`src/rtl/crc_stream_engine.sv`:
```
// Streaming CRC engine: folds up to DATA_WIDTH/8 bytes per accepted beat into an LFSR CRC,
// then presents the transformed result with an expected-value compare and a keep-error flag.
module crc_stream_engine #(
    parameter int                   DATA_WIDTH = 32,
    parameter int                   CRC_WIDTH  = 32,
    parameter logic [31:0]          CRC_POLY   = 32'h04C11DB7,
    parameter logic [CRC_WIDTH-1:0] CRC_INIT   = '1,
    parameter bit                   REFIN      = 1'b1,
    parameter bit                   REFOUT     = 1'b1,
    parameter logic [CRC_WIDTH-1:0] XOROUT     = '1
) (
    input  logic                    clk,
    input  logic                    rst,
    input  logic                    s_valid,
    output logic                    s_ready,
    input  logic [DATA_WIDTH-1:0]   s_data,
    input  logic [DATA_WIDTH/8-1:0] s_keep,
    input  logic                    s_last,
    input  logic [CRC_WIDTH-1:0]    s_exp,
    output logic                    m_valid,
    input  logic                    m_ready,
    output logic [CRC_WIDTH-1:0]    m_crc,
    output logic                    m_match,
    output logic                    m_err
);

    localparam int NB = DATA_WIDTH / 8;
    localparam logic [CRC_WIDTH-1:0] POLY = CRC_POLY[CRC_WIDTH-1:0];

    typedef enum logic [1:0] {
        IDLE,
        BUSY,
        DONE
    } state_t;

    state_t                 state_reg;
    state_t                 state_next;
    logic [CRC_WIDTH-1:0]   crc_reg;
    logic                   err_reg;

    logic                   beat;
    logic [CRC_WIDTH-1:0]   crc_beat;
    logic [CRC_WIDTH-1:0]   crc_rev;
    logic [CRC_WIDTH-1:0]   crc_out;
    logic [NB-1:0]          keep_inc;
    logic                   keep_gap;
    logic                   keep_short;
    logic                   keep_viol;

    // Eight serial LFSR steps for one byte, unrolled; REFIN selects LSB- or MSB-first feed.
    function automatic logic [CRC_WIDTH-1:0] crc_byte(input logic [CRC_WIDTH-1:0] crc_in,
                                                      input logic [7:0]           data);
        logic [CRC_WIDTH-1:0] c;
        logic                 fb;
        c = crc_in;
        for (int b = 0; b < 8; b++) begin
            fb = c[CRC_WIDTH-1] ^ (REFIN ? data[b] : data[7-b]);
            c  = {c[CRC_WIDTH-2:0], 1'b0} ^ (fb ? POLY : '0);
        end
        return c;
    endfunction

    assign m_valid = (state_reg == DONE);
    assign s_ready = !m_valid || m_ready;
    assign beat    = s_valid && s_ready;

    // Lanes fold in stream order; disabled lanes pass the register through untouched.
    always_comb begin
        crc_beat = crc_reg;
        for (int i = 0; i < NB; i++) begin
            if (s_keep[i]) begin
                crc_beat = crc_byte(crc_beat, s_data[8*i +: 8]);
            end
        end
    end

    for (genvar gi = 0; gi < CRC_WIDTH; gi++) begin : g_rev
        assign crc_rev[gi] = crc_beat[CRC_WIDTH-1-gi];
    end

    assign crc_out = (REFOUT ? crc_rev : crc_beat) ^ XOROUT;

    // Contiguous-from-lane-0 keep has no set bit that survives keep & (keep + 1).
    assign keep_inc   = s_keep + NB'(1);
    assign keep_gap   = |(s_keep & keep_inc);
    assign keep_short = !(&s_keep) && !s_last;
    assign keep_viol  = keep_gap || keep_short;

    always_comb begin
        state_next = state_reg;
        if (beat) begin
            state_next = s_last ? DONE : BUSY;
        end else if (state_reg == DONE && m_ready) begin
            state_next = IDLE;
        end
    end

    always_ff @(posedge clk or posedge rst) begin
        if (rst) begin
            state_reg <= IDLE;
            crc_reg   <= CRC_INIT;
            err_reg   <= 1'b0;
            m_crc     <= '0;
            m_match   <= 1'b0;
            m_err     <= 1'b0;
        end else begin
            state_reg <= state_next;
            if (beat) begin
                if (s_last) begin
                    crc_reg <= CRC_INIT;
                    err_reg <= 1'b0;
                    m_crc   <= crc_out;
                    m_match <= (crc_out == s_exp);
                    m_err   <= err_reg || keep_viol;
                end else begin
                    crc_reg <= crc_beat;
                    err_reg <= err_reg || keep_viol;
                end
            end
        end
    end

endmodule

```
`config.mk`:
```
export PLATFORM = asap7
export DESIGN_NAME = crc_stream_engine
export DESIGN_NICKNAME = d
export VERILOG_FILES = /design/src/rtl/crc_stream_engine.sv
export SDC_FILE = /design/constraint.sdc
export NUM_CORES = 1
export LEC_CHECK = 0
export BUFFER_PORTS_ARGS = -buffer_cell BUFx4_ASAP7_75t_R
export CORE_MARGIN = 1
export CORE_UTILIZATION = 63
export CORNER = TC
export CTS_BUF_LIST = BUFx8_ASAP7_75t_R
export DETAILED_ROUTE_END_ITERATION = 8
export PLACE_DENSITY = 0.85
export SKIP_LAST_GASP = 1
export SYNTH_ARGS = -nofsm -noshare
export SYNTH_HDL_FRONTEND = slang
export SYNTH_SLANG_ARGS = --single-unit
export TNS_END_PERCENT = 50
```
`constraint.sdc`:
```
# times in ps, capacitances in fF
create_clock -name clk -period 1280 [get_ports clk]
set_input_delay 384 -clock clk [delete_from_list [all_inputs] [get_ports clk]]
set_output_delay 384 -clock clk [all_outputs]
set_load 0.5 [all_outputs]
```
`asap7_excerpts/config.mk`:
```
# Some lines of asap7/config.mk
# A value set with ?= is a default, which the design's own settings replace.
export DONT_USE_CELLS          = *x1p*_ASAP7* *xp*_ASAP7*
export DONT_USE_CELLS          += SDF* ICG*
export PLACE_DENSITY ?= 0.60
export MIN_ROUTING_LAYER       ?= M2
export MIN_CLK_ROUTING_LAYER   ?= M4
export MAX_ROUTING_LAYER       ?= M7
```
`asap7_excerpts/tech.lef`:
```
# Some lines of asap7/lef/asap7_tech_1x_201209.lef
LAYER M1
  TYPE ROUTING ;
  DIRECTION VERTICAL ;
  PITCH 0.036 ;
  WIDTH 0.018 ;
END M1
LAYER M2
  TYPE ROUTING ;
  DIRECTION HORIZONTAL ;
  WIDTH 0.018 ;
  PITCH 0.045 0.036 ;
END M2
LAYER M3
  TYPE ROUTING ;
  DIRECTION VERTICAL ;
  PITCH 0.036 ;
  WIDTH 0.018 ;
END M3
LAYER M4
  TYPE ROUTING ;
  DIRECTION HORIZONTAL ;
  PITCH 0.048 ;
  WIDTH 0.024 ;
END M4
LAYER M5
  TYPE ROUTING ;
  DIRECTION VERTICAL ;
  PITCH 0.048 ;
  WIDTH 0.024 ;
END M5
LAYER M6
  TYPE ROUTING ;
  DIRECTION HORIZONTAL ;
  PITCH 0.064 ;
  WIDTH 0.032 ;
END M6
LAYER M7
  TYPE ROUTING ;
  DIRECTION VERTICAL ;
  PITCH 0.064 ;
  WIDTH 0.032 ;
  TYPE ROUTING ;
  DIRECTION VERTICAL ;
END M7
# Some lines of asap7/lef/asap7sc7p5t_28_R_1x_220121a.lef
SITE asap7sc7p5t
  CLASS CORE ;
  SIZE 0.054 BY 0.270 ;
END asap7sc7p5t
```
`asap7_excerpts/setRC.tcl`:
```
# Some lines of asap7/setRC.tcl
# kohm/um and fF/um, for estimates until the routed wires are extracted.
set_layer_rc -layer M2 -resistance 4.62311E-02 -capacitance 1.84542E-01
set_layer_rc -layer M3 -resistance 3.63251E-02 -capacitance 1.53955E-01
set_layer_rc -layer M4 -resistance 2.03083E-02 -capacitance 1.89434E-01
set_layer_rc -layer M5 -resistance 1.93005E-02 -capacitance 1.71593E-01
set_layer_rc -layer M6 -resistance 1.18619E-02 -capacitance 1.76146E-01
set_layer_rc -layer M7 -resistance 1.25311E-02 -capacitance 1.47030E-01
set_wire_rc -signal -resistance 3.23151E-02 -capacitance 1.73323E-01
set_wire_rc -clock -resistance 5.13971E-02 -capacitance 1.44549E-01
```
`asap7_excerpts/cells.lib`:
```
/* Excerpt of the cell library that the flow read, with its values unchanged. It holds, for a
   selection of cell families, the type with the most total area after synthesis of run 1. It also
   covers part of the worst setup path after synthesis of run 1. Delay tables are given for some
   arcs of that path, cut to the rows and columns near its slews and loads. Of an arc's conditions,
   only those that set its delay on the path are kept. Units and nominal conditions, the same in
   each file, are given once. Other cells, attributes and tables are omitted. */
/* asap7/lib/NLDM/asap7sc7p5t_AO_RVT_TT_nldm_211120.lib.gz */
library (asap7sc7p5t_AO_RVT_TT_nldm_211120) {
  delay_model : table_lookup;
  capacitive_load_unit (1,ff);
  leakage_power_unit : "1pW";
  time_unit : "1ps";
  voltage_unit : "1V";
  nom_temperature : 25;
  nom_voltage : 0.7;
  operating_conditions (PVT_0P7V_25C) {
    process : 1;
    temperature : 25;
    voltage : 0.7;
  }
  lu_table_template (delay_template_7x7_x1) {
    variable_1 : input_net_transition;
    variable_2 : total_output_net_capacitance;
  }
  cell (AO21x1_ASAP7_75t_R) {
    area : 0.08748;
    leakage_power () {
      value : 121.333;
    }
    pin (Y) {
      direction : output;
      function : "(A1 * A2) + (B)";
    }
    pin (A1) {
      direction : input;
      capacitance : 0.556025;
    }
    pin (A2) {
      direction : input;
      capacitance : 0.57002;
    }
    pin (B) {
      direction : input;
      capacitance : 0.570737;
    }
  }
  cell (AO222x2_ASAP7_75t_R) {
    area : 0.17496;
    pin (Y) {
      direction : output;
      function : "(A1 * A2) + (B1 * B2) + (C1 * C2)";
      timing () {
        related_pin : "A2";
        timing_sense : positive_unate;
        timing_type : combinational;
        when : "(A1 * B1 * !B2 * C1 * !C2)";
        cell_fall (delay_template_7x7_x1) {
          index_1 ("10, 20, 40");
          index_2 ("1.44, 2.88");
          values ( \
            "44.8763, 49.3274", \
            "47.1198, 51.5539", \
            "51.2084, 55.6502" \
          );
        }
      }
    }
    pin (A1) {
      direction : input;
      capacitance : 0.547959;
    }
    pin (A2) {
      direction : input;
      capacitance : 0.514666;
    }
    pin (B1) {
      direction : input;
      capacitance : 0.544398;
    }
    pin (B2) {
      direction : input;
      capacitance : 0.499046;
    }
    pin (C1) {
      direction : input;
      capacitance : 0.589144;
    }
    pin (C2) {
      direction : input;
      capacitance : 0.545787;
    }
  }
}
/* asap7/lib/NLDM/asap7sc7p5t_OA_RVT_TT_nldm_211120.lib.gz */
library (asap7sc7p5t_OA_RVT_TT_nldm_211120) {
  lu_table_template (delay_template_7x7_x1) {
    variable_1 : input_net_transition;
    variable_2 : total_output_net_capacitance;
  }
  cell (OAI21x1_ASAP7_75t_R) {
    area : 0.11664;
    pin (Y) {
      direction : output;
      function : "(!A1 * !A2) + (!B)";
      timing () {
        related_pin : "B";
        timing_sense : negative_unate;
        timing_type : combinational;
        when : "(!A1 * A2)";
        cell_rise (delay_template_7x7_x1) {
          index_1 ("20, 40");
          index_2 ("0.72, 1.44, 2.88");
          values ( \
            "10.0604, 12.2765, 15.8883", \
            "13.3827, 16.5399, 21.5145" \
          );
        }
      }
    }
    pin (A1) {
      direction : input;
      capacitance : 1.1124;
    }
    pin (A2) {
      direction : input;
      capacitance : 0.952497;
    }
    pin (B) {
      direction : input;
      capacitance : 1.25069;
    }
  }
}
/* asap7/lib/NLDM/asap7sc7p5t_SEQ_RVT_TT_nldm_220123.lib */
library (asap7sc7p5t_SEQ_RVT_TT_nldm_220123) {
  cell (DFFASRHQNx1_ASAP7_75t_R) {
    area : 0.37908;
    leakage_power () {
      value : 288.555;
    }
    pin (QN) {
      direction : output;
      function : "IQN";
    }
    pin (CLK) {
      direction : input;
      capacitance : 0.462899;
    }
    pin (D) {
      direction : input;
      capacitance : 0.561679;
    }
    pin (RESETN) {
      direction : input;
      capacitance : 0.73979;
    }
    pin (SETN) {
      direction : input;
      capacitance : 1.07945;
    }
    ff (IQN,IQNN) {
      clear : "!SETN";
      clocked_on : "CLK";
      next_state : "!D";
      preset : "!RESETN";
    }
  }
}
/* asap7/lib/NLDM/asap7sc7p5t_SIMPLE_RVT_TT_nldm_211120.lib.gz */
library (asap7sc7p5t_SIMPLE_RVT_TT_nldm_211120) {
  lu_table_template (delay_template_7x7_x1) {
    variable_1 : input_net_transition;
    variable_2 : total_output_net_capacitance;
  }
  cell (AND2x2_ASAP7_75t_R) {
    area : 0.08748;
    leakage_power () {
      value : 149.786;
    }
    pin (Y) {
      direction : output;
      function : "(A * B)";
    }
    pin (A) {
      direction : input;
      capacitance : 0.483326;
    }
    pin (B) {
      direction : input;
      capacitance : 0.526322;
    }
  }
  cell (NOR2x2_ASAP7_75t_R) {
    area : 0.1458;
    pin (Y) {
      direction : output;
      function : "(!A * !B)";
      timing () {
        related_pin : "A";
        timing_sense : negative_unate;
        timing_type : combinational;
        cell_rise (delay_template_7x7_x1) {
          index_1 ("5, 10, 20");
          index_2 ("5.76, 11.52, 23.04");
          values ( \
            "18.0024, 29.2776, 51.7681", \
            "19.5567, 30.8409, 53.3391", \
            "22.3175, 33.6461, 56.1678" \
          );
        }
      }
    }
    pin (A) {
      direction : input;
      capacitance : 1.93079;
    }
    pin (B) {
      direction : input;
      capacitance : 2.05083;
    }
  }
  cell (OR5x1_ASAP7_75t_R) {
    area : 0.11664;
    pin (Y) {
      direction : output;
      function : "(A) + (B) + (C) + (D) + (E)";
      timing () {
        related_pin : "D";
        timing_sense : positive_unate;
        timing_type : combinational;
        cell_fall (delay_template_7x7_x1) {
          index_1 ("10, 20");
          index_2 ("0.72, 1.44, 2.88, 5.76");
          values ( \
            "45.8259, 50.3696, 57.6235, 69.4994", \
            "47.8468, 52.3726, 59.6515, 71.5095" \
          );
        }
      }
    }
    pin (A) {
      direction : input;
      capacitance : 0.516661;
    }
    pin (B) {
      direction : input;
      capacitance : 0.469667;
    }
    pin (C) {
      direction : input;
      capacitance : 0.468006;
    }
    pin (D) {
      direction : input;
      capacitance : 0.468636;
    }
    pin (E) {
      direction : input;
      capacitance : 0.505944;
    }
  }
  cell (XNOR2x1_ASAP7_75t_R) {
    area : 0.17496;
    pin (Y) {
      direction : output;
      function : "(A * B) + (!A * !B)";
      timing () {
        related_pin : "B";
        timing_sense : negative_unate;
        timing_type : combinational;
        when : "!A";
        cell_rise (delay_template_7x7_x1) {
          index_1 ("5, 10");
          index_2 ("5.76, 11.52");
          values ( \
            "29.9087, 52.2029", \
            "31.3396, 53.6465" \
          );
        }
      }
    }
    pin (A) {
      direction : input;
      capacitance : 1.51956;
    }
    pin (B) {
      direction : input;
      capacitance : 1.51635;
    }
  }
  cell (XNOR2x2_ASAP7_75t_R) {
    area : 0.16038;
    leakage_power () {
      value : 236.537;
    }
    pin (Y) {
      direction : output;
      function : "(A * B) + (!A * !B)";
    }
    pin (A) {
      direction : input;
      capacitance : 0.972655;
    }
    pin (B) {
      direction : input;
      capacitance : 0.940348;
    }
  }
}
```
; Word level (Yosys, flattened, before mapping)
; Cells that the tools add are included.
[totals]
ff_bits = 69
input_bits = 73
out_inout_bits = 36
word_cells = 129
[op_classes]
addsub = 1
n_eq_ne = 2
n_mux = 41
bitwise_logic = 66
n_reduce_logical = 13
[op_table]
columns = cell, count
row1 = bitwise XOR 32 x 27 -> 32 bit, 32
row2 = two-way mux 27 bit, 32
row3 = two-way mux 32 bit, 5
row4 = equality test 32 bit, 1
row5 = inverter 32 bit, 1
row6 = bitwise XOR 1 bit, 32
row7 = two-way mux 2 bit, 3
row8 = "adder 4 x 1 -> 4 bit, second input constant", 1
row9 = AND 4 bit, 1
row10 = AND reduction 4 bit, 1
row11 = OR reduction 4 bit, 1
row12 = logical AND 1 bit, 3
row13 = logical NOT 1 bit, 3
row14 = logical OR 1 bit, 3
row15 = "equality test 2 bit, second input constant", 1
row16 = AND reduction 2 bit, 1
row17 = nonzero test 2 bit, 1
row18 = two-way mux 1 bit, 1

; Depth between registers and ports, before layout
; Gate-level depths: netlist of run 1.
[depth]
word_depth = 102
depth_mapped = 22
depth_no_buf = 19

; Worst setup path before layout of run 1
; No wires, ideal clock.
[synth_timing]
kind = input to register
startpoint = input s_data[2]
endpoint = register m_match
setup_time_ps = 26.9
arrival_time_ps = 1147.0
required_time_ps = 1253.1
path_slack_ps = 106.1
path_stages = 22
path_buffers = 3
cell_sequence = XNOR2x1 > XNOR2x2 > OA211x2 > OR5x1 > BUFx6f > NAND3x1 > AOI22x1 > OR5x1 > BUFx6f > NOR2x2 > XNOR2x2 > OA21x2 > OR4x1 > OR4x1 > BUFx6f > AO21x2 > AO31x2 > AO222x2 > OR5x1 > OR4x1 > OR5x1 > OAI21x1
[synth_via]
elab_chain_len = 46
elab_cells_between_ends = 78
classes_between = eq/ne (1) / mux (25) / bitwise (52)
[synth_lines]
columns = item, line
row1 = start: declaration, 16  ; input logic [DATA_WIDTH-1:0] s_data,
row2 = bitwise XOR 1 bit (*), 57  ; fb = c[CRC_WIDTH-1] ^ (REFIN ? data[b] : data[7-b]);
row3 = two-way mux 27 bit (*), 58  ; c = {c[CRC_WIDTH-2:0], 1'b0} ^ (fb ? POLY : '0);
row4 = bitwise XOR 32 x 27 -> 32 bit (*) (6 in series), 58
row5 = two-way mux 32 bit (*), 71  ; if (s_keep[i]) begin
row6 = bitwise XOR 1 bit / bitwise XOR 32 x 27 -> 32 bit (equally long branches), "57, 58"
row7 = two-way mux 27 bit / bitwise XOR 32 x 27 -> 32 bit (equally long branches), 58
row8 = bitwise XOR 32 x 27 -> 32 bit, 58
row9 = bitwise XOR 32 x 27 -> 32 bit / bitwise XOR 1 bit (equally long branches), "58, 57"
row10 = [24 not listed], -
row11 = bitwise XOR 32 x 27 -> 32 bit, 58
row12 = bitwise XOR 32 x 27 -> 32 bit / bitwise XOR 1 bit (equally long branches), "58, 57"
row13 = bitwise XOR 32 x 27 -> 32 bit (tied with other cells), 58
row14 = bitwise XOR 32 x 27 -> 32 bit / two-way mux 27 bit (equally long branches), 58
row15 = bitwise XOR 32 x 27 -> 32 bit (2 in series), 58
row16 = two-way mux 32 bit (*), 71
row17 = inverter 32 bit (no line) (*), -
row18 = equality test 32 bit (*), 113  ; m_match <= (crc_out == s_exp);
row19 = end signal: assignment, 113
row20 = end: declaration, 23  ; output logic m_match,
; Mark *: on every way between the ends. The rest lies on a longest branch, timed or not.
; A chain may end at the register's enable or synchronous reset.

; Final worst setup path of run 1
[layout_timing]
startpoint = input s_data[1]
endpoint = register m_match
[layout_via]
elab_chain_len = 49
elab_cells_between_ends = 79
classes_between = eq/ne (1) / mux (25) / bitwise (53)
[layout_lines]
columns = item, line
row1 = bitwise XOR 1 bit (*), 57
row2 = two-way mux 27 bit (*), 58
row3 = bitwise XOR 32 x 27 -> 32 bit (*) (6 in series), 58
row4 = bitwise XOR 1 bit, 57
row5 = two-way mux 27 bit, 58
row6 = bitwise XOR 32 x 27 -> 32 bit (*), 58
row7 = two-way mux 32 bit (*), 71
row8 = bitwise XOR 32 x 27 -> 32 bit (5 in series), 58
row9 = [19 not listed], -
row10 = two-way mux 27 bit, 58
row11 = bitwise XOR 32 x 27 -> 32 bit (6 in series), 58
row12 = bitwise XOR 1 bit, 57
row13 = two-way mux 27 bit, 58
row14 = bitwise XOR 32 x 27 -> 32 bit, 58
row15 = two-way mux 32 bit (*), 71
row16 = inverter 32 bit (no line) (*), -
row17 = equality test 32 bit (*), 113
; Marked as above.

; The excerpt's cells in the synthesized netlist of run 1
[synth_cell_usage]
columns = lib_cell, count, area_um2
row1 = XNOR2x2, 204, 32.718
row2 = DFFASRHQNx1, 69, 26.157
row3 = AO21x1, 133, 11.635
row4 = AND2x2, 96, 8.398
row5 = OAI21x1, 26, 3.033
row6 = OR5x1, 25, 2.916
row7 = XNOR2x1, 6, 1.050
row8 = AO222x2, 1, 0.175
row9 = NOR2x2, 1, 0.146
row10 = other types (34), 945, 100.179
row11 = all cells, 1506, 186.405

; Cell delays on the worst setup path before layout of run 1
; No wires, ideal clock.
[synth_path_start]
kind = input to register
input_arrival_ps = 384.0
[synth_path_arcs]
columns = lib_cell, arc, edges, in_slew_ps, load_fF, arc_delay_ps
row1 = XNOR2x1, B to Y, fall to rise, 0.0, 6.65, 31.9
row2 = XNOR2x2, B to Y, rise to fall, 67.9, 7.17, 58.1
row3 = OA211x2, A2 to Y, fall to fall, 31.1, 0.47, 36.8
row4 = OR5x1, D to Y, fall to fall, 12.3, 3.72, 61.5
row5 = BUFx6f, A to Y, fall to fall, 36.9, 8.39, 30.4
row6 = NAND3x1, B to Y, fall to rise, 15.0, 1.11, 17.4
row7 = AOI22x1, B2 to Y, rise to fall, 27.4, 0.47, 14.7
row8 = OR5x1, C to Y, fall to fall, 16.6, 1.20, 48.5
row9 = BUFx6f, A to Y, fall to fall, 19.8, 5.88, 23.5
row10 = NOR2x2, A to Y, fall to rise, 11.5, 6.32, 21.1
row11 = XNOR2x2, B to Y, rise to fall, 38.5, 8.77, 56.8
row12 = OA21x2, B to Y, fall to fall, 36.0, 0.57, 25.3
row13 = OR4x1, D to Y, fall to fall, 8.4, 1.74, 42.8
row14 = OR4x1, A to Y, fall to fall, 21.2, 1.20, 37.9
row15 = BUFx6f, A to Y, fall to fall, 17.5, 5.37, 22.3
row16 = AO21x2, A2 to Y, fall to fall, 10.9, 2.45, 27.7
row17 = AO31x2, A2 to Y, fall to fall, 14.9, 3.13, 25.3
row18 = AO222x2, A2 to Y, fall to fall, 14.9, 0.51, 43.1
row19 = OR5x1, E to Y, fall to fall, 12.4, 0.59, 46.2
row20 = OR4x1, A to Y, fall to fall, 15.2, 0.47, 32.3
row21 = OR5x1, D to Y, fall to fall, 12.2, 1.25, 49.6
row22 = OAI21x1, B to Y, fall to rise, 20.2, 0.56, 9.6
[synth_path_end]
arrival_time_ps = 1147.0
required_time_ps = 1253.1
path_slack_ps = 106.1

==> flow_metrics.py, run 1 <==
metrics = {
    "flow_run": {
        "cap_violations": 0,
    },
    "grt": {
        "grt_start_max_net_pins": 88,
        "grt_pass1_vias": 12919,
        "grt_pass1_wl_um": 7050,
        "grtUsageTotal_pct": 15.1,
        "grt-ovfl-total": 0,
    },
    "yosys": {
        "avgSynthCellArea_um2": 0.124,
        "synth_warnings": 1,
        "synthCells": 1506,
        "synth_ff_type": "DFFASRHQNx1",
        "synthDistinctLibCells": 43,
        "ys_seq_area_share_pct": 14.0,
        "synthArstFlopShare_pct": 100,
        "ys_seq_elements": 69,
        "syn-cell-area_um2": 186,
    },
    "die": {
        "die_h_um": 19.2,
        "io_pins": 109,
        "dieArea_um2": 369,
        "die_w_um": 19.2,
        "core-area_um2": 292,
        "rows": 63,
        "start_util_pct": 63.8,
    },
    "drt": {
        "vias": 15015,
        "drt_wl_total_um": 4750,
        "drc": 0,
        "drt_iter0_drc": 437,
        "ant_nets": 0,
        "dr.pass1.iters": 6,
        "routed_via_density": 8.56,
        "wl_per_cell_um": 2.71,
    },
    "sta": {
        "maxSlewHeadroom_pct": 15.1,
        "drv_slew": 0,
        "finalCriticalPeriod_ps": 1206,
        "skew_ps": 3.55,
        "setup_violations": 0,
        "finalCritPeriodShare_pct": 94.2,
        "hold_viol_final": 0,
        "rsz0062_at_grt": "false",
        "max_freq_mhz": 829,
        "final.setup.tns_ps": 0,
        "worstMarginPinSlew_ps": 272,
    },
    "finish": {
        "final_core_util_pct": 68.9,
        "antenna_cells": 0,
        "syn_to_final_growth_pct": 7.95,
        "nets": 1696,
        "drive_gt1_share_pct": 41.0,
    },
    "placement": {
        "port_buffers": 108,
        "gp_congestion": 0.637,
        "place_hpwl_um": 3890,
    },
    "setup_path": {
        "cp_max_fo": 9,
        "critPathArrivalTime_ps": 1235,
        "cp.required_ps": 1310,
        "cp-start-kind": "input port",
        "r2r_slack_ps": 325,
        "crit_path_end_kind": "flip-flop",
        "crit_type": "input port to flip-flop",
    },
    "cts": {
        "clock_latency_ps": 54,
        "clock_path_buffers": 2,
        "path_clk_slew_ps": 16,
        "htreeDepth": 3,
        "ctsHoldBuffers": 0,
        "cts_setup_buffers": 0,
        "cts_buffers": 9,
        "clock_sinks": 69,
        "clockRootBuffer": "BUFx8",
        "cts-resized-gates": 0,
        "tritoncts": "done",
    },
    "outcome": {
        "status": "complete, no violations",
    },
    "min_path": {
        "hp-class": "flip-flop to flip-flop",
    },
}
==> layout make-up <==
| class | instances | area, um^2 |
|---|---|---|
| Clock buffer | 10 | 1.75 |
| Clock inverter | 6 | 0.452 |
| Fill cell | 1524 | 90.9 |
| Inverter | 96 | 4.21 |
| Multi-Input combinational cell | 1252 | 149 |
| Sequential cell | 69 | 26.2 |
| Tap cell | 126 | 3.67 |
| Tie cell | 69 | 3.02 |
| Timing Repair Buffer | 126 | 12.7 |
==> kinds of logic (layout without fill, tap and decap cells) <==
group                     count (synthesis)  count (layout)  share of synthesized area [%]
AOI/OAI and AO/OA                       409             409                           27.5
xor gates and xnor gates                259             259                           22.3
buffers and inverters                   184             238                           5.87
DFF                                      69              69                           14.0
other                                     1              69                         0.0235
and+or+nand+nor                         584             584                           30.3
==> through the flow <==
step | instances | cell area [um^2] | worst slack (ps) | hold WS (ps)
global route | 1754 | 201 | 66.6 | 60.0
global placement | 1738 | 199 | 36.3 | 56.8
detailed placement | 1738 | 199 | 32.4 | 58.1
floorplan | 1574 | 189 | 106 | 54.2
CTS | 1754 | 201 | 87.4 | 57.7
finish | 1754 | 201 | 74.5 | 57.5
==> cell usage after synthesis (all sizes together), types with 3 or more instances <==
library cell  count  area (um^2)
AND5             16         1.87
BUF              88         6.75
NOR2             93         8.19
OAI22             3        0.437
AOI221            5         1.02
AOI21            34         3.97
AOI22            31         4.52
AO211            19         4.43
OR3              73         6.39
AO221            14         2.04
NOR3             16         2.57
OA22              4        0.583
OA21             50         5.10
OAI21            26         3.03
AO31             16         3.73
XOR2             49         7.86
AO21            134         11.7
NAND3            25         4.01
AO22              4        0.525
OR4              26         2.65
AND4             49         5.02
AO32              4        0.467
AND3             58         5.07
DFFASRHQN        69         26.2
NAND2            74         6.47
OA31             10         2.19
OA211            37         4.32
AND2             96         8.40
XNOR2           210         33.8
INV              96         4.20
OR5              25         2.92
OR2              33         2.89
AOI211           15         2.62
==> critical path, stage by stage <==
cell and delay, ps:
BUFx4 20, XNOR2x2 45, XNOR2x2 45, XNOR2x1 33, AOI211x1 41, OA211x2 49
OR5x1 56, BUFx3 34, XOR2x2 55, XNOR2x2 49, AO21x1 29, AND3x1 39
OR4x1 57, AO21x1 33, AND5x1 25, OR3x1 52, OR3x1 39, AO221x1 34
OR5x1 43, OR5x1 51, OAI21x1 10
==> worst paths after layout <==
check,startpoint,cells after the start,endpoint
max in group asynchronous,rst,3,crc_reg[5]$_DFFE_PP1P_
worst min register to register,m_match$_DFFE_PP0P_,1,m_match$_DFFE_PP0P_
worst min-delay path,m_match$_DFFE_PP0P_,1,m_match$_DFFE_PP0P_
worst max-delay path,s_data[1],21,m_match$_DFFE_PP0P_
min in group asynchronous,rst,2,m_crc[27]$_DFFE_PP0P_
worst max register to register,crc_reg[30]$_DFFE_PP1P_,20,m_match$_DFFE_PP0P_
==> per-layer routing <==
layer	track usage, %	routed length (um)	share of wire, %
M6	0	1	0.021
M7	0	0	0
M3	32.3	2390	50
M4	2.88	635	13
M5	2.09	89	1.9
M2	35.9	1640	34
==> cells in the final DEF, fill, tap and decap left out, types with 34 or more instances in the layout <==
cell type | synthesis | final
OA21x2 | 50 | 50
AO21x1 | 133 | 133
AND4x1 | 48 | 48
OA211x2 | 37 | 37
OR3x1 | 73 | 73
TIEHIx1 | 1 | 69
NOR2x1 | 92 | 92
DFFASRHQNx1 | 69 | 69
NAND2x1 | 74 | 74
XNOR2x2 | 204 | 204
AND2x2 | 96 | 96
BUFx4 | 0 | 108
XOR2x2 | 49 | 49
AND3x1 | 58 | 58
AOI21x1 | 34 | 34
INVx1 | 96 | 95
Power of run 1 is left out: the tool's default activity adds up to more than one toggle a clock period on the data nets, which glitch-free logic cannot reach.
==> run 2, diff against run 1 <==
--- a/config.mk
+++ b/config.mk
@@ -7,11 +7,11 @@
 export LEC_CHECK = 0
 export BUFFER_PORTS_ARGS = -buffer_cell BUFx4_ASAP7_75t_R
 export CORE_MARGIN = 1
-export CORE_UTILIZATION = 63
+export CORE_UTILIZATION = 57
 export CORNER = TC
 export CTS_BUF_LIST = BUFx8_ASAP7_75t_R
 export DETAILED_ROUTE_END_ITERATION = 8
-export PLACE_DENSITY = 0.85
+export PLACE_DENSITY = 0.81
 export SKIP_LAST_GASP = 1
 export SYNTH_ARGS = -nofsm -noshare
 export SYNTH_HDL_FRONTEND = slang
==> constraint.sdc (replaced) <==
# times in ps, capacitances in fF
create_clock -name clk -period 1020 [get_ports clk]
set_input_delay 306 -clock clk [delete_from_list [all_inputs] [get_ports clk]]
set_output_delay 306 -clock clk [all_outputs]
set_load 0.5 [all_outputs]
==> run 2 against run 1 <==
  * The run now ends with setup timing unresolved
  * Register-to-register slack worse by 170 ps
  * Non-clock buffer count is 299 higher
  * Global-route usage is 0.10 points lower
  * Utilization is 2.5 points higher
  * Count of clock-buffer cells in the layout stayed put
  * Highest routed layer unchanged
==> flow_metrics.py, run 2 (synthesis gave the netlist of run 1 again) <==
metrics = {
    "outcome": {
        "status": "finished, violations left",
        "failed_checks": "setup timing",
    },
    "finish": {
        "final_cells": 2057,
        "antenna_cells": 0,
        "final_core_util_pct": 71.4,
        "syn_to_final_growth_pct": 23.1,
        "num-fill-cells": 1622,
        "nets": 1995,
        "drive_gt1_share_pct": 50.9,
        "final_cell_area_um2": 229,
        "layout_commonest_cell": "BUFx3",
        "layout_common_cells": "290 x BUFx3, 204 x XNOR2x2, 131 x AO21x1, 108 x BUFx4",
    },
    "setup_path": {
        "cpMostUsedCell": "OR5x1",
        "cp-start-kind": "input port",
        "path_cells": "BUFx4, XNOR2x1, XNOR2x2, OA211x2, OR5x1, BUFx6f, NAND3x1, AO221x1, AND5x1, BUFx3, XNOR2x2, OR3x1, AO21x1, AO31x2, BUFx3, NAND3x1, AND5x1, OR3x1, XOR2x2, AO221x1, OR5x1, OR5x1, OAI21x1",
        "crit_path_end_kind": "flip-flop",
        "reg2reg_depth": 22,
        "slowest_stage": "XNOR2x2",
        "slowest_delay_ps": 52,
        "crit_type": "input port to flip-flop",
        "cp_max_fo": 8,
        "cp.required_ps": 1048,
        "critPathArrivalTime_ps": 1064,
    },
    "die": {
        "die_h_um": 20.1,
        "die_w_um": 20.1,
        "rows": 66,
        "io_pins": 109,
        "dieArea_um2": 403,
        "core-area_um2": 321,
        "start_util_pct": 58.0,
    },
    "cts": {
        "path_clk_slew_ps": 15,
        "htreeDepth": 3,
        "clockRootBuffer": "BUFx8",
        "clock_path_buffers": 2,
        "tritoncts": "done",
        "clock_latency_ps": 53,
        "cts_buffers": 9,
        "clock_sinks": 69,
    },
    "placement": {
        "placed_area_um2": 226,
        "port_buffers": 108,
        "place_hpwl_um": 4330,
        "gp_congestion": 0.642,
        "dp_cells": 2035,
    },
    "min_path": {
        "hp-class": "flip-flop to flip-flop",
        "whs_path_depth": 1,
    },
    "drt": {
        "routed_via_density": 8.03,
        "drt_iter0_drc": 475,
        "ant_nets": 0,
        "drc": 0,
        "drt_wl_total_um": 5140,
        "dr.pass1.iters": 6,
        "vias": 16520,
        "wl_per_cell_um": 2.50,
    },
    "sta": {
        "worstMarginPinSlew_ps": 239,
        "skew_ps": 3.30,
        "finalCritPeriodShare_pct": 102,
        "rsz0062_at_grt": "true",
        "setup_violations": 1,
        "maxSlewHeadroom_pct": 25.4,
        "final.setup.tns_ps": -16.3,
        "max_freq_mhz": 965,
        "drv_slew": 0,
        "hold_viol_final": 0,
        "finalCriticalPeriod_ps": 1036,
        "worst_slack_ps": -16.3,
    },
    "flow_run": {
        "cap_violations": 0,
    },
    "grt": {
        "grt_start_max_net_pins": 70,
        "grt_pass1_wl_um": 7760,
        "grt-ovfl-total": 0,
        "grtUsageTotal_pct": 15.0,
        "grt_pass1_vias": 14726,
    },
}
-- run 2: final cells by class --
cell class	count	area (um^2)	share of cell area, %
Clock buffer	10	1.75	0.763
Clock inverter	4	0.306	0.133
Inverter	96	4.21	1.84
Multi-Input combinational cell	1252	150	65.3
Sequential cell	69	26.2	11.4
Tap cell	132	3.85	1.68
Tie cell	69	3.02	1.32
Timing Repair Buffer	425	40.3	17.6
-- run 2: path summary, 6_finish.rpt --
path	from	slack, ps	endpoint
setup reg to reg	crc_reg[29]$_DFFE_PP1P_	152	m_match$_DFFE_PP0P_
setup / recovery	s_data[2]	-16	m_match$_DFFE_PP0P_
hold / removal	m_match$_DFFE_PP0P_	58	m_match$_DFFE_PP0P_
hold reg to reg	m_match$_DFFE_PP0P_	58	m_match$_DFFE_PP0P_
max in group asynchronous	rst	588	crc_reg[22]$_DFFE_PP1P_
min in group asynchronous	rst	324	m_crc[29]$_DFFE_PP0P_
-- run 2: critical path, delay by kind of cell --
family                    cells  cell delay (ps)
xor gates and xnor gates      4              156
AOI/OAI and AO/OA             6              169
and+or+nand+nor               9              336
buffers and inverters         4               89
-- run 2: through the flow --
stage / hold slack [ps] / worst slack, ps
after floorplan: 54.2 / -50.6
after global placement: 57.3 / -77.2
after detailed placement: 57.4 / -84.4
after CTS: 57.3 / -10.1
after global routing: 59.0 / -26.8
final: 58.2 / -16.3
-- run 2: layer usage --
metal  track usage (%)  routed length [um]  vias up
M4                2.85                 615      108
M6                   0                   3        0
M5                3.33                 158        2
M2                33.8                1710     8968
M1                   -                   -     6135
M3                32.6                2650     1307
M7                   0                   0        -
-- run 2: what timing repair did --
action                                  CTS  global route
endpoints found under the hold margin     0             0
hold buffers                              0             0
pin swaps                                22             6
resized for setup                        15             3
setup buffers                             7             1
endpoints found under the setup margin    1             1
gates cloned                              0             0
Power of run 2 is left out for the same reason.
==> run 3, diff against run 2 <==
--- a/config.mk
+++ b/config.mk
@@ -5,12 +5,12 @@
 export SDC_FILE = /design/constraint.sdc
 export NUM_CORES = 1
 export LEC_CHECK = 0
-export BUFFER_PORTS_ARGS = -buffer_cell BUFx4_ASAP7_75t_R
 export CORE_MARGIN = 1
-export CORE_UTILIZATION = 57
+export CORE_UTILIZATION = 60
 export CORNER = TC
 export CTS_BUF_LIST = BUFx8_ASAP7_75t_R
 export DETAILED_ROUTE_END_ITERATION = 8
+export DONT_BUFFER_PORTS = 1
 export PLACE_DENSITY = 0.81
 export SKIP_LAST_GASP = 1
 export SYNTH_ARGS = -nofsm -noshare
==> run 3 against run 2 <==
  * The flow still finishes with violations (setup timing)
  * Sequential share of layout area up 0.67 points
  * Sequential cell count unchanged
  * Clock skew increased by 0.96 ps
  * First-iteration DRC count is 2.7% lower
==> flow_metrics.py, run 3 (synthesis gave the netlist of run 1 again) <==
metrics = {
    "finish": {
        "num-fill-cells": 1499,
        "antenna_cells": 0,
        "layout_common_cells": "269 x BUFx3, 204 x XNOR2x2, 131 x AO21x1, 95 x INVx1, 95 x AND2x2",
        "final_cell_area_um2": 217,
        "nets": 1864,
        "multiInputGateArea_um2": 150,
        "final_cells": 1924,
        "drive_gt1_share_pct": 47.3,
        "final_core_util_pct": 71.5,
        "regArea_um2": 26.2,
        "syn_to_final_growth_pct": 16.3,
        "layout_commonest_cell": "BUFx3",
    },
    "setup_path": {
        "cp_max_fo": 8,
        "path_cells": "XNOR2x2, XNOR2x2, XNOR2x2, OR3x1, AO31x2, BUFx3, AO211x2, OA211x2, OR3x2, BUFx6f, XNOR2x2, AOI21x1, OR4x1, AO21x1, AND2x2, XNOR2x2, AO222x2, OR5x1, OR4x1, OR5x1, OAI21x1",
        "cp-start-kind": "input port",
        "cpMostUsedCell": "XNOR2x2",
        "crit_type": "input port to flip-flop",
        "r2r_slack_ps": 144,
        "slowest_delay_ps": 56,
        "cp.required_ps": 1050,
        "reg2reg_depth": 22,
        "critical_path_cell_count": 21,
        "crit_path_end_kind": "flip-flop",
        "path_buf_inv": 2,
        "reg2reg_to": "m_match$_DFFE_PP0P_",
        "rr_startpoint": "crc_reg[29]$_DFFE_PP1P_",
        "crit_family": "simple AND/OR/NAND/NOR gates",
        "slowest_stage": "OR4x1",
        "critPathArrivalTime_ps": 1056,
    },
    "cts": {
        "cts_buffers": 9,
        "clockRootBuffer": "BUFx8",
        "clock_latency_ps": 54,
        "ctsHoldBuffers": 0,
        "htreeDepth": 3,
        "clock_sinks": 69,
        "tritoncts": "done",
        "path_clk_slew_ps": 17,
        "clock_path_buffers": 2,
    },
    "grt": {
        "grt_pass1_wl_um": 7460,
        "grt_start_max_net_pins": 94,
        "grt-ovfl-total": 0,
        "grtUsageTotal_pct": 15.3,
        "grt_pass1_vias": 13896,
    },
    "flow_run": {
        "cap_violations": 0,
    },
    "drt": {
        "drt_iter0_drc": 462,
        "drc": 0,
        "dr.pass1.iters": 4,
        "vias": 16056,
        "routed_via_density": 8.35,
        "drt_wl_total_um": 5060,
        "wl_per_cell_um": 2.63,
        "ant_nets": 0,
    },
    "sta": {
        "setup_violations": 1,
        "max_freq_mhz": 974,
        "whs_ps": 57.2,
        "hold_viol_final": 0,
        "skew_ps": 4.26,
        "finalCriticalPeriod_ps": 1026,
        "maxSlewHeadroom_pct": 24.7,
        "worstMarginPinSlew_ps": 241,
        "worst_slack_ps": -6.28,
        "finalCritPeriodShare_pct": 101,
        "drv_slew": 0,
        "rsz0062_at_grt": "true",
    },
    "min_path": {
        "hp-class": "flip-flop to flip-flop",
        "hp-start": "err_reg$_DFFE_PP0P_",
        "min_to": "err_reg$_DFFE_PP0P_",
        "whs_path_depth": 1,
    },
    "die": {
        "dieArea_um2": 385,
        "die_h_um": 19.6,
        "core-area_um2": 303,
        "io_pins": 109,
        "start_util_pct": 61.5,
        "die_w_um": 19.6,
        "rows": 64,
    },
    "placement": {
        "dp_cells": 1898,
        "place_hpwl_um": 4190,
        "gp_congestion": 0.622,
        "placed_area_um2": 213,
        "port_buffers": 0,
    },
    "outcome": {
        "status": "finished, violations left",
        "failed_checks": "setup timing",
    },
}
## run 3: cell types whose count changed in the layout (fill, tap and decap cells not counted), moves of 2 or more
cell,previous run,this run
BUFx4,108,0
BUFx3,290,269
BUFx6f,27,25
INVx5,0,2
OR5x1,23,25
OR5x2,2,0
## run 3: worst reg2reg max path, stage by stage, from the launching register on
cell and delay (ps):
DFFASRHQNx1 88, XNOR2x1 45, BUFx3 29, XNOR2x2 38
XNOR2x1 24, AOI211x1 43, BUFx3 34, OR3x1 30
AO211x2 28, OA211x2 43, OR3x2 50, BUFx6f 30
XNOR2x2 37, AOI21x1 17, OR4x1 56, AO21x1 34
AND2x2 25, XNOR2x2 31, AO222x2 43, OR5x1 39
OR4x1 35, OR5x1 43, OAI21x1 11
## run 3: repair_timing
item / CTS / global route
pin swaps: 6 / 17
setup buffers: 2 / 8
resized for setup: 8 / 8
setup endpoints to repair: 1 / 1
cloned: 0 / 0
## run 3: how the worst max path moves through the flow
stage / from / to / slack [ps]
detailed placement: s_data[2] / m_match$_DFFE_PP0P_ / -62
global route: s_data[3] / m_match$_DFFE_PP0P_ / -9
global placement: s_data[3] / m_match$_DFFE_PP0P_ / -56
finish: s_data[3] / m_match$_DFFE_PP0P_ / -6
floorplan: s_data[2] / m_match$_DFFE_PP0P_ / -51
CTS: s_data[2] / m_match$_DFFE_PP0P_ / 0.03
## run 3: cell type report
cell class,count,share of cell area (%)
repair buffers,294,12.5
clock buffers,9,0.727
tie cells,69,1.39
multi-input cells,1252,69.2
flip-flops and latches,69,12.1
inverters,96,1.94
clock inverters,7,0.370
well taps,128,1.72
## run 3: layer usage
metal  track usage, %  vias up  wire [um]
M5               3.45        2        168
M3               32.2     1410       2520
M2               33.6     8646       1590
M1                  -     5872          -
M7                  0        -          1
M4               4.93      124        783
M6                  0        2          0
## run 3: metrics by stage
stage | TNS, ps | setup slack, ps
2_1_floorplan | -50.6 | -50.6
3_3_place_gp | -61.8 | -55.7
3_5_place_dp | -78.6 | -61.9
4_1_cts | 0 | 0.0315
5_1_grt | -9.48 | -9.48
6_report | -6.28 | -6.28
Power of run 3 is left out for the same reason.
